--- src/rtl/pine16_cpu_pkg.sv ---
// Shared pine16 core constants: register file geometry and the r0 reset value.
package pine16_cpu_pkg;
  localparam int          REG_AW    = 4;
  localparam int          REG_DW    = 16;
  localparam int          REG_NREAD = 2;
  localparam logic [15:0] R0_RESET  = 16'h0001;
endpackage

--- src/rtl/regfile_rdport.sv ---
// One registered read port: captures bypassed data and next-state busy on ren.
module regfile_rdport
  import pine16_cpu_pkg::*;
#(
  parameter int addr_width = REG_AW,
  parameter int data_width = REG_DW
) (
  input  logic                                          clk,
  input  logic                                          reset,
  input  logic                                          ren,
  input  logic [addr_width-1:0]                         radr,
  input  logic [(1<<addr_width)-1:0][data_width-1:0]    regs,
  input  logic [(1<<addr_width)-1:0]                    busy_nxt,
  input  logic                                          we,
  input  logic [addr_width-1:0]                         wadr,
  input  logic [data_width-1:0]                         din,
  output logic [data_width-1:0]                         dout,
  output logic                                          dbusy
);

  always_ff @(posedge clk or negedge reset) begin
    if (!reset) begin
      dout  <= '0;
      dbusy <= 1'b0;
    end else if (ren) begin
      // Same-edge write is forwarded so decode never sees stale data.
      dout  <= (we && wadr == radr) ? din : regs[radr];
      dbusy <= busy_nxt[radr];
    end
  end

endmodule

--- src/rtl/regfile_mp.sv ---
// pine16 register file: one write port, NREAD registered read ports, busy scoreboard.
module regfile_mp
  import pine16_cpu_pkg::*;
#(
  parameter int addr_width = REG_AW,
  parameter int data_width = REG_DW,
  parameter int NREAD      = REG_NREAD,
  parameter int R0_INIT    = int'(R0_RESET)
) (
  input  logic                        clk,
  input  logic                        reset,
  input  logic                        we,
  input  logic [addr_width-1:0]       wadr,
  input  logic [data_width-1:0]       din,
  input  logic                        rsv,
  input  logic [addr_width-1:0]       rsv_adr,
  input  logic [NREAD-1:0]            ren,
  input  logic [NREAD*addr_width-1:0] radr,
  output logic [NREAD*data_width-1:0] dout,
  output logic [NREAD-1:0]            dbusy
);

  localparam int DEPTH = 1 << addr_width;

  logic [DEPTH-1:0][data_width-1:0] regs;
  logic [DEPTH-1:0]                 busy, busy_nxt;

  // Reserve is applied after the write-clear: a new producer supersedes the completing one.
  always_comb begin
    busy_nxt = busy;
    if (we)  busy_nxt[wadr]    = 1'b0;
    if (rsv) busy_nxt[rsv_adr] = 1'b1;
  end

  always_ff @(posedge clk or negedge reset) begin
    if (!reset) begin
      regs    <= '0;
      regs[0] <= data_width'(R0_INIT);
      busy    <= '0;
    end else begin
      if (we) regs[wadr] <= din;
      busy <= busy_nxt;
    end
  end

  for (genvar k = 0; k < NREAD; k++) begin : g_rd
    regfile_rdport #(
      .addr_width(addr_width),
      .data_width(data_width)
    ) u_rdport (
      .clk     (clk),
      .reset   (reset),
      .ren     (ren[k]),
      .radr    (radr[k*addr_width +: addr_width]),
      .regs    (regs),
      .busy_nxt(busy_nxt),
      .we      (we),
      .wadr    (wadr),
      .din     (din),
      .dout    (dout[k*data_width +: data_width]),
      .dbusy   (dbusy[k])
    );
  end

endmodule

--- config.mk ---
export PLATFORM = asap7
export DESIGN_NAME = regfile_mp
export DESIGN_NICKNAME = d
export VERILOG_FILES = /design/src/rtl/pine16_cpu_pkg.sv /design/src/rtl/regfile_rdport.sv /design/src/rtl/regfile_mp.sv
export SDC_FILE = /design/constraint.sdc
export NUM_CORES = 1
export LEC_CHECK = 0
export BUFFER_PORTS_ARGS = -buffer_cell BUFx2_ASAP7_75t_R
export CAP_MARGIN = 20
export CORE_ASPECT_RATIO = 1.2
export CORE_UTILIZATION = 40
export CORNER = WC
export CTS_CLUSTER_SIZE = 16
export DETAILED_ROUTE_END_ITERATION = 16
export PLACE_DENSITY = 0.71
export SYNTH_ARGS = -nofsm -noshare
export SYNTH_HDL_FRONTEND = slang
export SYNTH_SLANG_ARGS = --single-unit
--- constraint.sdc ---
# times in ps, capacitances in fF
create_clock -name clk -period 330 [get_ports clk]
set_input_delay 0 -clock clk [delete_from_list [all_inputs] [get_ports clk]]
set_output_delay 0 -clock clk [all_outputs]
set_load 2 [all_outputs]
=== Word-level counts from Yosys, hierarchy flattened ===
Index checks and enable logic that the tools add are counted.

* Flip-flop bits (word level): 306
* Input bits: 38
* Output and inout bits: 34
* Word-level logic and storage cells: 55

* Order comparisons: 6
* Eq/ne operators: 2
* Multiplexer cells: 19
* Bitwise gates (word level): 3
* Reduce and logical (&&, ||, !) cells: 4

{| class="wikitable"
|+ Operator list
! kind !! count
|-
| bitwise mux 256 bit || 1
|-
| binary-select mux 16 bit (select 4 bit) || 2
|-
| 2-to-1 mux 16 bit || 7
|-
| demux 16 bit (select 4 bit) || 1
|-
| less-than comparator 4 x 5 -> 1 bit (second input constant) || 4
|-
| AND 16 bit || 1
|-
| NOT 16 bit || 1
|-
| bitwise OR 16 bit || 1
|-
| binary-select mux 1 bit (select 4 bit) || 2
|-
| demux 1 bit (select 4 bit) || 2
|-
| == test 4 bit || 2
|-
| greater-or-equal comparator 4 x 1 -> 1 bit (second input constant) || 2
|-
| logical AND 1 bit || 4
|-
| 2-to-1 mux 1 bit || 4
|}

=== Depth between registers and ports, before layout ===
Gate-level depths: netlist (run 1).

* Depth in word-level cells: 11
* Mapped depth: 9
* Depth with buffers taken out: 6

=== Hierarchy ===
Synthesis (run 1) repeated with hierarchy kept, for this count alone.

* Cell total of the unflattened synthesis: 2296
* Area, all modules: 291.862 um2

{| class="wikitable"
|+ By module, submodules not included
! module !! times used !! cells an instance !! area an instance (um2) !! sequential area each (um2)
|-
| regfile_mp || 1 || 1182 || 174.989 || 103.110
|-
| regfile_rdport || 2 || 557 || 58.437 || 6.444
|}

=== Worst setup path after synthesis (run 1) ===
No wires, ideal clock.

* Kind: reg2reg
* From: register regs[48] (netlist name)
* To: register g_rd[0].u_rdport.dout[0]
* Setup time: 12.1 ps
* Arrival: 348.7 ps
* Required time: 317.9 ps
* Slack: -30.7 ps
* Stages on the path, launching flop included: 7
* Buffers on the path: 0
* Clock period less this slack: 360.7 ps
* Cell sequence: DFFASRHQNx1 NAND2x1 OA211x2 OR3x1 OA211x2 OR3x1 AO22x2

* Word-level cells in the longest chain between the ends: 3

{| class="wikitable"
|+ Ends and longest elaborated chain
! what !! RTL line !! text
|-
| from (decl) || regfile_mp.sv:25 || <nowiki>logic [DEPTH-1:0][data_width-1:0] regs;</nowiki>
|-
| from (signal, indexed assignment) || regfile_mp.sv:41 || <nowiki>if (we) regs[wadr] <= din;</nowiki>
|-
| binary-select mux 16 bit (select 4 bit) || regfile_rdport.sv:27 || <nowiki>dout <= (we && wadr == radr) ? din : regs[radr];</nowiki>
|-
| 2-to-1 mux 16 bit (implied by the code) || regfile_rdport.sv:27 ||
|-
| 2-to-1 mux 16 bit || regfile_rdport.sv:27 ||
|-
| to (signal assigned) || regfile_rdport.sv:27 ||
|-
| to (decl) || regfile_rdport.sv:17 || <nowiki>output logic [data_width-1:0] dout,</nowiki>
|}

Every way passes these cells. The select of a mux whose other input is x is not followed.
A chain may end at the register's enable or synchronous reset.

=== Final worst setup path (run 1) ===
* From: register regs[85] (netlist name)
* To: register g_rd[1].u_rdport.dout[5]

* Word-level cells in the longest chain between the ends: 3

{| class="wikitable"
|+ Ends and longest elaborated chain
! what !! RTL line
|-
| binary-select mux 16 bit (select 4 bit) || regfile_rdport.sv:27
|-
| 2-to-1 mux 16 bit (implied by the code) || regfile_rdport.sv:27
|-
| 2-to-1 mux 16 bit || regfile_rdport.sv:27
|-
| to (signal assigned) || regfile_rdport.sv:27
|-
| to (decl) || regfile_rdport.sv:17
|}

Every way passes these cells. The select of a mux whose other input is x is not followed.

==> flow_metrics.env, run 1 <==
export IMPL_crit_chain="BUFx3 > NAND2x1 > OA211x2 > OA21x2 > OAI21x1 > OA211x2 > OAI22x1"
export IMPL_htreeDepth=1
export IMPL_max_cap_viol_count=0
export IMPL_ir_worst_vdd_v=0.00440
export IMPL_critPathTopFamily="compound AO/OA/AOI/OAI gates"
export IMPL_tightest_slew_ps=187
export IMPL_worst_clock_skew_ps=13.0
export IMPL_worstSkewPairLatency_ps=134
export IMPL_area_growth_pct=22.6
export IMPL_place_inst=2972
export IMPL_grt_pass1_wl_um=12400
export IMPL_critPathLaunchType="flip-flop"
export IMPL_wl_per_cell_um=2.70
export IMPL_die_width_um=26.2
export IMPL_p_int_uw=2030
export IMPL_fin_crit_sh=1.14
export IMPL_p_sw_uw=969
export IMPL_synth_seq_cells=306
export IMPL_grt_max_degree=41
export IMPL_overflow=0
export IMPL_critPathKind="flip-flop to flip-flop"
export IMPL_vias_per_cell=7.79
export IMPL_cp_required_ps=420
export IMPL_violations="setup timing"
export IMPL_synth_area_leaders="DFFASRHQNx1 41%, OA211x2 12%, AO21x1 9.0%, NAND2x1 7.6%, NOR2x1 7.0%"
export IMPL_tritoncts="built"
export IMPL_coreArea_sq_um=699
export IMPL_maxSlewViolCount=0
export IMPL_cts_sinks=306
export IMPL_track_usage=0.121
export IMPL_status="finished with violations"
export IMPL_slowest_delay_ps=105
export IMPL_rsz0062_at_grt="true"
export IMPL_arrival_ps=466
export IMPL_power_density_nw_per_um2=8690
export IMPL_setup_ws_ps=-46.5
export IMPL_rows=107
export IMPL_async_flop_share=1.00
export IMPL_fin_nets=2956
export IMPL_numPortBuffers=71
export IMPL_synth_flop_cell="DFFASRHQNx1"
export IMPL_synth_most_common_cell="DFFASRHQNx1"
export IMPL_power_leakage_uw=3.29
export IMPL_vias=24389
export IMPL_drt_iter0_drc=747
export IMPL_crit_fanout=3
export IMPL_dr_pass1_iters=4
export IMPL_clkSlewWorstSetupHoldPaths_ps=22
export IMPL_fin_crit_ps=377
export IMPL_ys_types=33
export IMPL_synth_top_area_share=0.411
export IMPL_crit_top_cell="OA211x2"
export IMPL_clkPwrFrac=0.221
export IMPL_die_h_um=31.1
export IMPL_swShare=0.323
export IMPL_yosys_top_cells_count="306 x DFFASRHQNx1, 296 x OA211x2, 290 x AO21x1"
export IMPL_grt_pass1_vias=21141
export IMPL_syn_cell_area_sq_um=282
export IMPL_drt_total_wl_um=8460
export IMPL_layout_drive_gt1_share=0.392
export IMPL_synth_area_leader_cell="DFFASRHQNx1"
export IMPL_initial_utilization=0.403
export IMPL_endpoint_kind="flip-flop"
export IMPL_fin_cells=3131
export IMPL_syn_avg_cell_area_sq_um=0.132
export IMPL_p_seq_frac=0.390
export IMPL_path_buf_inv=1
export IMPL_ys_seq_area_frac=0.411
export IMPL_pwr_share_comb=0.389
export IMPL_die_area_sq_um=815
export IMPL_max_freq_mhz=2660
export IMPL_critPathSlowestCell="DFFASRHQNx1"
export IMPL_ant_nets=0
export IMPL_utilization=0.495
export IMPL_diodes=0
export IMPL_cts_buffers=23
export IMPL_globalplace_congestion=0.622
export IMPL_drc=0
export IMPL_io_pins=72
export IMPL_hold_viol=0
export IMPL_min_path_type="primary input to flip-flop"
export IMPL_cts_path_max_buffers=3
export IMPL_cts_root_buf="BUFx8"
export IMPL_relSlewSlack=0.417
export IMPL_dp_hpwl_um=5560
export IMPL_dp_slack_ps=-61.3
export IMPL_ys_warn_count=1
export IMPL_setup_violations=34
export IMPL_syn_inst=2142
[what timing repair did]
action                                  CTS  global route
endpoints found under the setup margin   34            35
endpoints found under the hold margin   612             2
pin swaps                                30            33
hold buffers                             99             1
setup buffers                            25            10
[per-stage QoR]
step / cell area (sq um) / TNS, ps / total power [uW] / hold WS [ps]
6_report: 346 / -1161 / 3000 / 4.82
3_3_place_gp: 328 / -1954 / 2270 / 27.8
4_1_cts: 345 / -1074 / 2980 / 0.206
5_1_grt: 346 / -1348 / 3080 / 0.648
2_1_floorplan: 296 / -440 / 1940 / -42.8
3_5_place_dp: 328 / -2434 / 2280 / 30.1
[flip-flops by register name, indices dropped and copies added, names as in the netlist]
register,count
g_rd.u_rdport.dbusy,2
regs,256
busy,16
g_rd.u_rdport.dout,32
[cell usage in the layout (no fill, tap or decap)]
master and n:
INVx1 178, OR2x2 4, OA211x2 296, AO22x1 1, INVx11 1, NOR2x1 226, AO222x2 3, BUFx4 2
BUFx3 81, AO21x1 290, OR5x1 4, AND2x2 65, BUFx16f 20, OR4x2 1, BUFx2 512, OA21x2 55
BUFx8 7, AND3x1 11, TIEHIx1 306, NAND3x1 3, AO22x2 16, OR3x1 89, XOR2x2 5, AND3x4 1
OAI21x1 74, OAI22x1 16, BUFx6f 44, INVx3 2, AO221x1 2, BUFx5 18, OA22x2 4, NAND2x1 246
AND5x1 9, AND4x1 3, OR4x1 10, INVx2 6, DFFASRHQNx1 306
[worst reg2reg max path: stages (launching register included)]
cell and delay, ps:
DFFASRHQNx1 105, BUFx3 41, NAND2x1 13, OA211x2 42, OA21x2 33, OAI21x1 13, OA211x2 63, OAI22x1 23
[cells by family (layout without fill, tap and decap cells)]
kind of cell | Yosys count | in the layout | share of synthesized area
and+or+nand+nor | 672 | 672 | 0.211
AOI/OAI and AO/OA | 757 | 757 | 0.285
other | 1 | 306 | 0.000155
buffers and inverters | 401 | 871 | 0.0892
xor gates and xnor gates | 5 | 5 | 0.00284
DFF | 306 | 306 | 0.411
[worst paths after layout]
| check | startpoint | endpoint | slack [ps] | cells after the start |
|---|---|---|---|---|
| worst max-delay path | regs[85] | g_rd[1].u_rdport.dout[5] | -47 | 7 |
| worst min-delay path | ren[0] | g_rd[0].u_rdport.dbusy | 5 | 5 |
| worst max register to register | regs[85] | g_rd[1].u_rdport.dout[5] | -47 | 7 |
| max in group asynchronous | reset | regs[30] | 177 | 7 |
| worst min register to register | g_rd[1].u_rdport.dout[3] | g_rd[1].u_rdport.dout[3] | 83 | 1 |
| min in group asynchronous | reset | regs[238] | 7 | 6 |
[final cells by class]
type,instances,area [sq um]
tie,306,13.4
clock buffer,23,6.94
sequential,306,116
inverter,186,8.28
multi-input combinational,1434,141
fill,3369,353
clock inverter,1,0.190
tap,214,6.24
timing repair buffer,661,53.8
[power groups by stage]
stage | registers, uW | logic (uW) | clock network, uW
after floorplan | 1200 | 737 | 0
after global placement | 1180 | 1080 | 0
after detailed placement | 1180 | 1100 | 0
after CTS | 1170 | 1150 | 663
after global routing | 1180 | 1210 | 688
final | 1170 | 1170 | 665
[metal layers]
layer  vias to the layer above  wire length [um]  part of all wire  GRT usage
M1                        8541                 -                 -          -
M2                       13291              2470              0.29      0.268
M3                        2308              4280              0.51      0.261
M4                         240              1330              0.16     0.0248
M5                           7               362             0.043     0.0343
M6                           2                 9            0.0011   0.000757
M7                           -                 7           0.00083   0.000957
(Power assumes the default switching activity.)
==> run 2: changes to the inputs <==
--- a/config.mk
+++ b/config.mk
@@ -5,6 +5,7 @@
 export SDC_FILE = /design/constraint.sdc
 export NUM_CORES = 1
 export LEC_CHECK = 0
+export ABC_AREA = 1
 export BUFFER_PORTS_ARGS = -buffer_cell BUFx2_ASAP7_75t_R
 export CAP_MARGIN = 20
 export CORE_ASPECT_RATIO = 1.2
==> run 2 against run 1 <==
Synthesized area is 1.3% lower. The flow still finishes with violations (setup timing). Combinational power fell by 22%. Largest power group unchanged. Wire length decreased by 9.5%. Global-route usage is 0.86 points lower. Hold slack lost 0.33 ps. Highest routed layer is now M6. First-iteration DRC count shrank 17%.
==> flow_metrics.env, run 2 <==
export IMPL_synth_area_leader_cell="DFFASRHQNx1"
export IMPL_grt_pass1_vias=19934
export IMPL_wl_m3_um=4110
export IMPL_clkSlewWorstSetupHoldPaths_ps=21
export IMPL_final_cell_mix="766 x AO21x1, 307 x BUFx2, 306 x DFFASRHQNx1, 306 x TIEHIx1, 224 x NOR2x1"
export IMPL_power_density_nw_per_um2=8540
export IMPL_endpoint_kind="flip-flop"
export IMPL_ys_warn_count=1
export IMPL_setup_violations=18
export IMPL_layout_commonest_cell="AO21x1"
export IMPL_p_total_uw=2790
export IMPL_track_usage=0.112
export IMPL_cts_buffers=23
export IMPL_syn_inst=2099
export IMPL_cts_root_buf="BUFx8"
export IMPL_violations="setup timing"
export IMPL_biggestRegsByFlops="regs (256), g_rd.u_rdport.dout (32), busy (16)"
export IMPL_drt_iter0_drc=620
export IMPL_htreeDepth=1
export IMPL_power_leakage_uw=3.07
export IMPL_tightest_slew_ps=163
export IMPL_fin_crit_sh=1.04
export IMPL_setup_ws_ps=-12.1
export IMPL_ir_worst_vdd_v=0.00440
export IMPL_die_area_sq_um=806
export IMPL_yosys_top_cells_count="766 x AO21x1, 306 x DFFASRHQNx1, 224 x NOR2x1"
export IMPL_critPathKind="flip-flop to flip-flop"
export IMPL_status="finished with violations"
export IMPL_largest_register="regs"
export IMPL_drc=0
export IMPL_syn_avg_cell_area_sq_um=0.133
export IMPL_synth_seq_cells=306
export IMPL_vias=22331
export IMPL_cts_path_max_buffers=3
export IMPL_fin_crit_ps=342
export IMPL_numPortBuffers=71
export IMPL_critPathLaunchType="flip-flop"
export IMPL_synth_area_leaders="DFFASRHQNx1 42%, AO21x1 24%, NOR2x1 7.0%, OAI21x1 4.4%, BUFx2 4.1%"
export IMPL_syn_cell_area_sq_um=278
export IMPL_layout_drive_gt1_share=0.231
export IMPL_die_width_um=26.1
export IMPL_arrival_ps=440
export IMPL_utilization=0.475
export IMPL_initial_utilization=0.405
export IMPL_ant_nets=0
export IMPL_die_h_um=30.9
export IMPL_wl_per_cell_um=2.67
export IMPL_diodes=0
export IMPL_cp_required_ps=428
export IMPL_coreArea_sq_um=688
export IMPL_rsz0062_at_grt="true"
export IMPL_largest_register_ff_count=256
export IMPL_dr_pass1_iters=4
export IMPL_slowest_delay_ps=98
export IMPL_max_freq_mhz=2920
export IMPL_worst_clock_skew_ps=13.6
export IMPL_critPathSlowestCell="DFFASRHQNx1"
export IMPL_ys_types=26
export IMPL_ys_seq_area_frac=0.417
export IMPL_globalplace_congestion=0.602
export IMPL_io_pins=72
export IMPL_fin_nets=2694
export IMPL_crit_fanout=3
export IMPL_critPathTopFamily="compound AO/OA/AOI/OAI gates"
export IMPL_crit_chain="AO21x1 > AO21x1 > AND2x2 > AO21x1 > OAI21x1 > OAI21x1 > OAI21x1"
export IMPL_overflow=0
export IMPL_m2Wirelength_um=2350
export IMPL_grt_pass1_wl_um=11500
export IMPL_maxSlewViolCount=0
export IMPL_synth_most_common_cell="AO21x1"
export IMPL_synth_top_area_share=0.417
export IMPL_grt_max_degree=58
export IMPL_fillers=3216
export IMPL_relSlewSlack=0.490
export IMPL_rows=106
export IMPL_worstSkewPairLatency_ps=135
export IMPL_tritoncts="built"
export IMPL_dp_hpwl_um=5370
export IMPL_synth_flop_cell="DFFASRHQNx1"
export IMPL_drt_total_wl_um=7660
export IMPL_hold_viol=0
export IMPL_max_cap_viol_count=0
export IMPL_vias_per_cell=7.79
export IMPL_wl_m4_um=1000
export IMPL_area_growth_pct=17.4
export IMPL_async_flop_share=1.00
export IMPL_min_path_type="primary input to flip-flop"
export IMPL_path_buf_inv=0
export IMPL_cts_sinks=306
-- run 2: changes by cell type after synthesis, moves of 30 or more --
| cell | before | now |
|---|---|---|
| AOI21x1 | 0 | 42 |
| OAI21x1 | 74 | 104 |
| AND3x1 | 11 | 107 |
| OR3x1 | 89 | 0 |
| OA211x2 | 296 | 0 |
| AO21x1 | 290 | 766 |
| NAND2x1 | 246 | 98 |
| NOR3x1 | 0 | 34 |
| INVx1 | 183 | 53 |
-- run 2: final timing paths --
| check | startpoint | to | slack, ps | cells after the start |
|---|---|---|---|---|
| hold reg to reg | g_rd[0].u_rdport.dout[12] | g_rd[0].u_rdport.dout[12] | 82 | 1 |
| min in group asynchronous | reset | regs[132] | 10 | 7 |
| max in group asynchronous | reset | g_rd[0].u_rdport.dout[6] | 173 | 8 |
| hold / removal | wadr[2] | busy[12] | 4 | 5 |
| setup reg to reg | regs[242] | g_rd[0].u_rdport.dout[2] | -12 | 7 |
| setup / recovery | regs[242] | g_rd[0].u_rdport.dout[2] | -12 | 7 |
-- run 2: final cells by class --
type / instances / area [sq um] / area share
multi-input cells: 1526 / 143 / 0.438
tie cells: 306 / 13.4 / 0.0410
flip-flops and latches: 306 / 116 / 0.355
clock buffers: 23 / 6.94 / 0.0212
well taps: 212 / 6.18 / 0.0189
inverters: 61 / 2.93 / 0.00897
clock inverters: 2 / 0.335 / 0.00103
repair buffers: 432 / 37.9 / 0.116
-- run 2: repair_timing --
action,CTS,global route
hold endpoints to repair,612,1
setup buffers,6,14
pin swaps,16,16
hold buffers,106,1
endpoints found under the setup margin,19,32
-- run 2: worst register-to-register path, stage delays in order, from the launching register on --
cell and delay [ps]:
DFFASRHQNx1 98, AO21x1 41, AO21x1 33, AND2x2 30, AO21x1 35, OAI21x1 30
OAI21x1 23, OAI21x1 14
-- run 2: power breakdown --
group / internal, uW / leakage [uW] / switching (uW) / total (uW)
Sequential: 1040 / 0.762 / 185 / 1220
Clock: 356 / 0.158 / 306 / 662
Combinational: 496 / 2.15 / 411 / 909
Total: 1890 / 3.07 / 902 / 2790
-- run 2: cell families after synthesis --
kind of cell | synth area share
AO/OA/AOI/OAI | 0.331
AND/OR/NAND/NOR | 0.179
flip-flops | 0.417
buffers and inverters | 0.0688
XOR/XNOR | 0.00409
other | 0.000157
-- run 2: stage by stage --
step           area, sq um  TNS [ps]  setup WS (ps)  std cells  hold WS (ps)
3_5_place_dp           310     -1773          -35.3       2717          22.4
3_3_place_gp           310     -1560          -32.7       2717          22.1
6_report               327     -72.4          -12.1       2868          4.49
2_1_floorplan          292         0           9.85       2404         -42.8
5_1_grt                327      -279          -20.6       2868          1.38
4_1_cts                326     -40.9          -9.47       2854        0.0722
-- run 2: per-layer routing --
layer | part of all wire | GRT usage | vias up
M5 | 0.026 | 0.0214 | 4
M3 | 0.54 | 0.255 | 1769
M1 | - | - | 7973
M7 | 0 | 0.0000686 | -
M2 | 0.31 | 0.251 | 12409
M4 | 0.13 | 0.0149 | 176
M6 | 0.00013 | 0.0000779 | 0
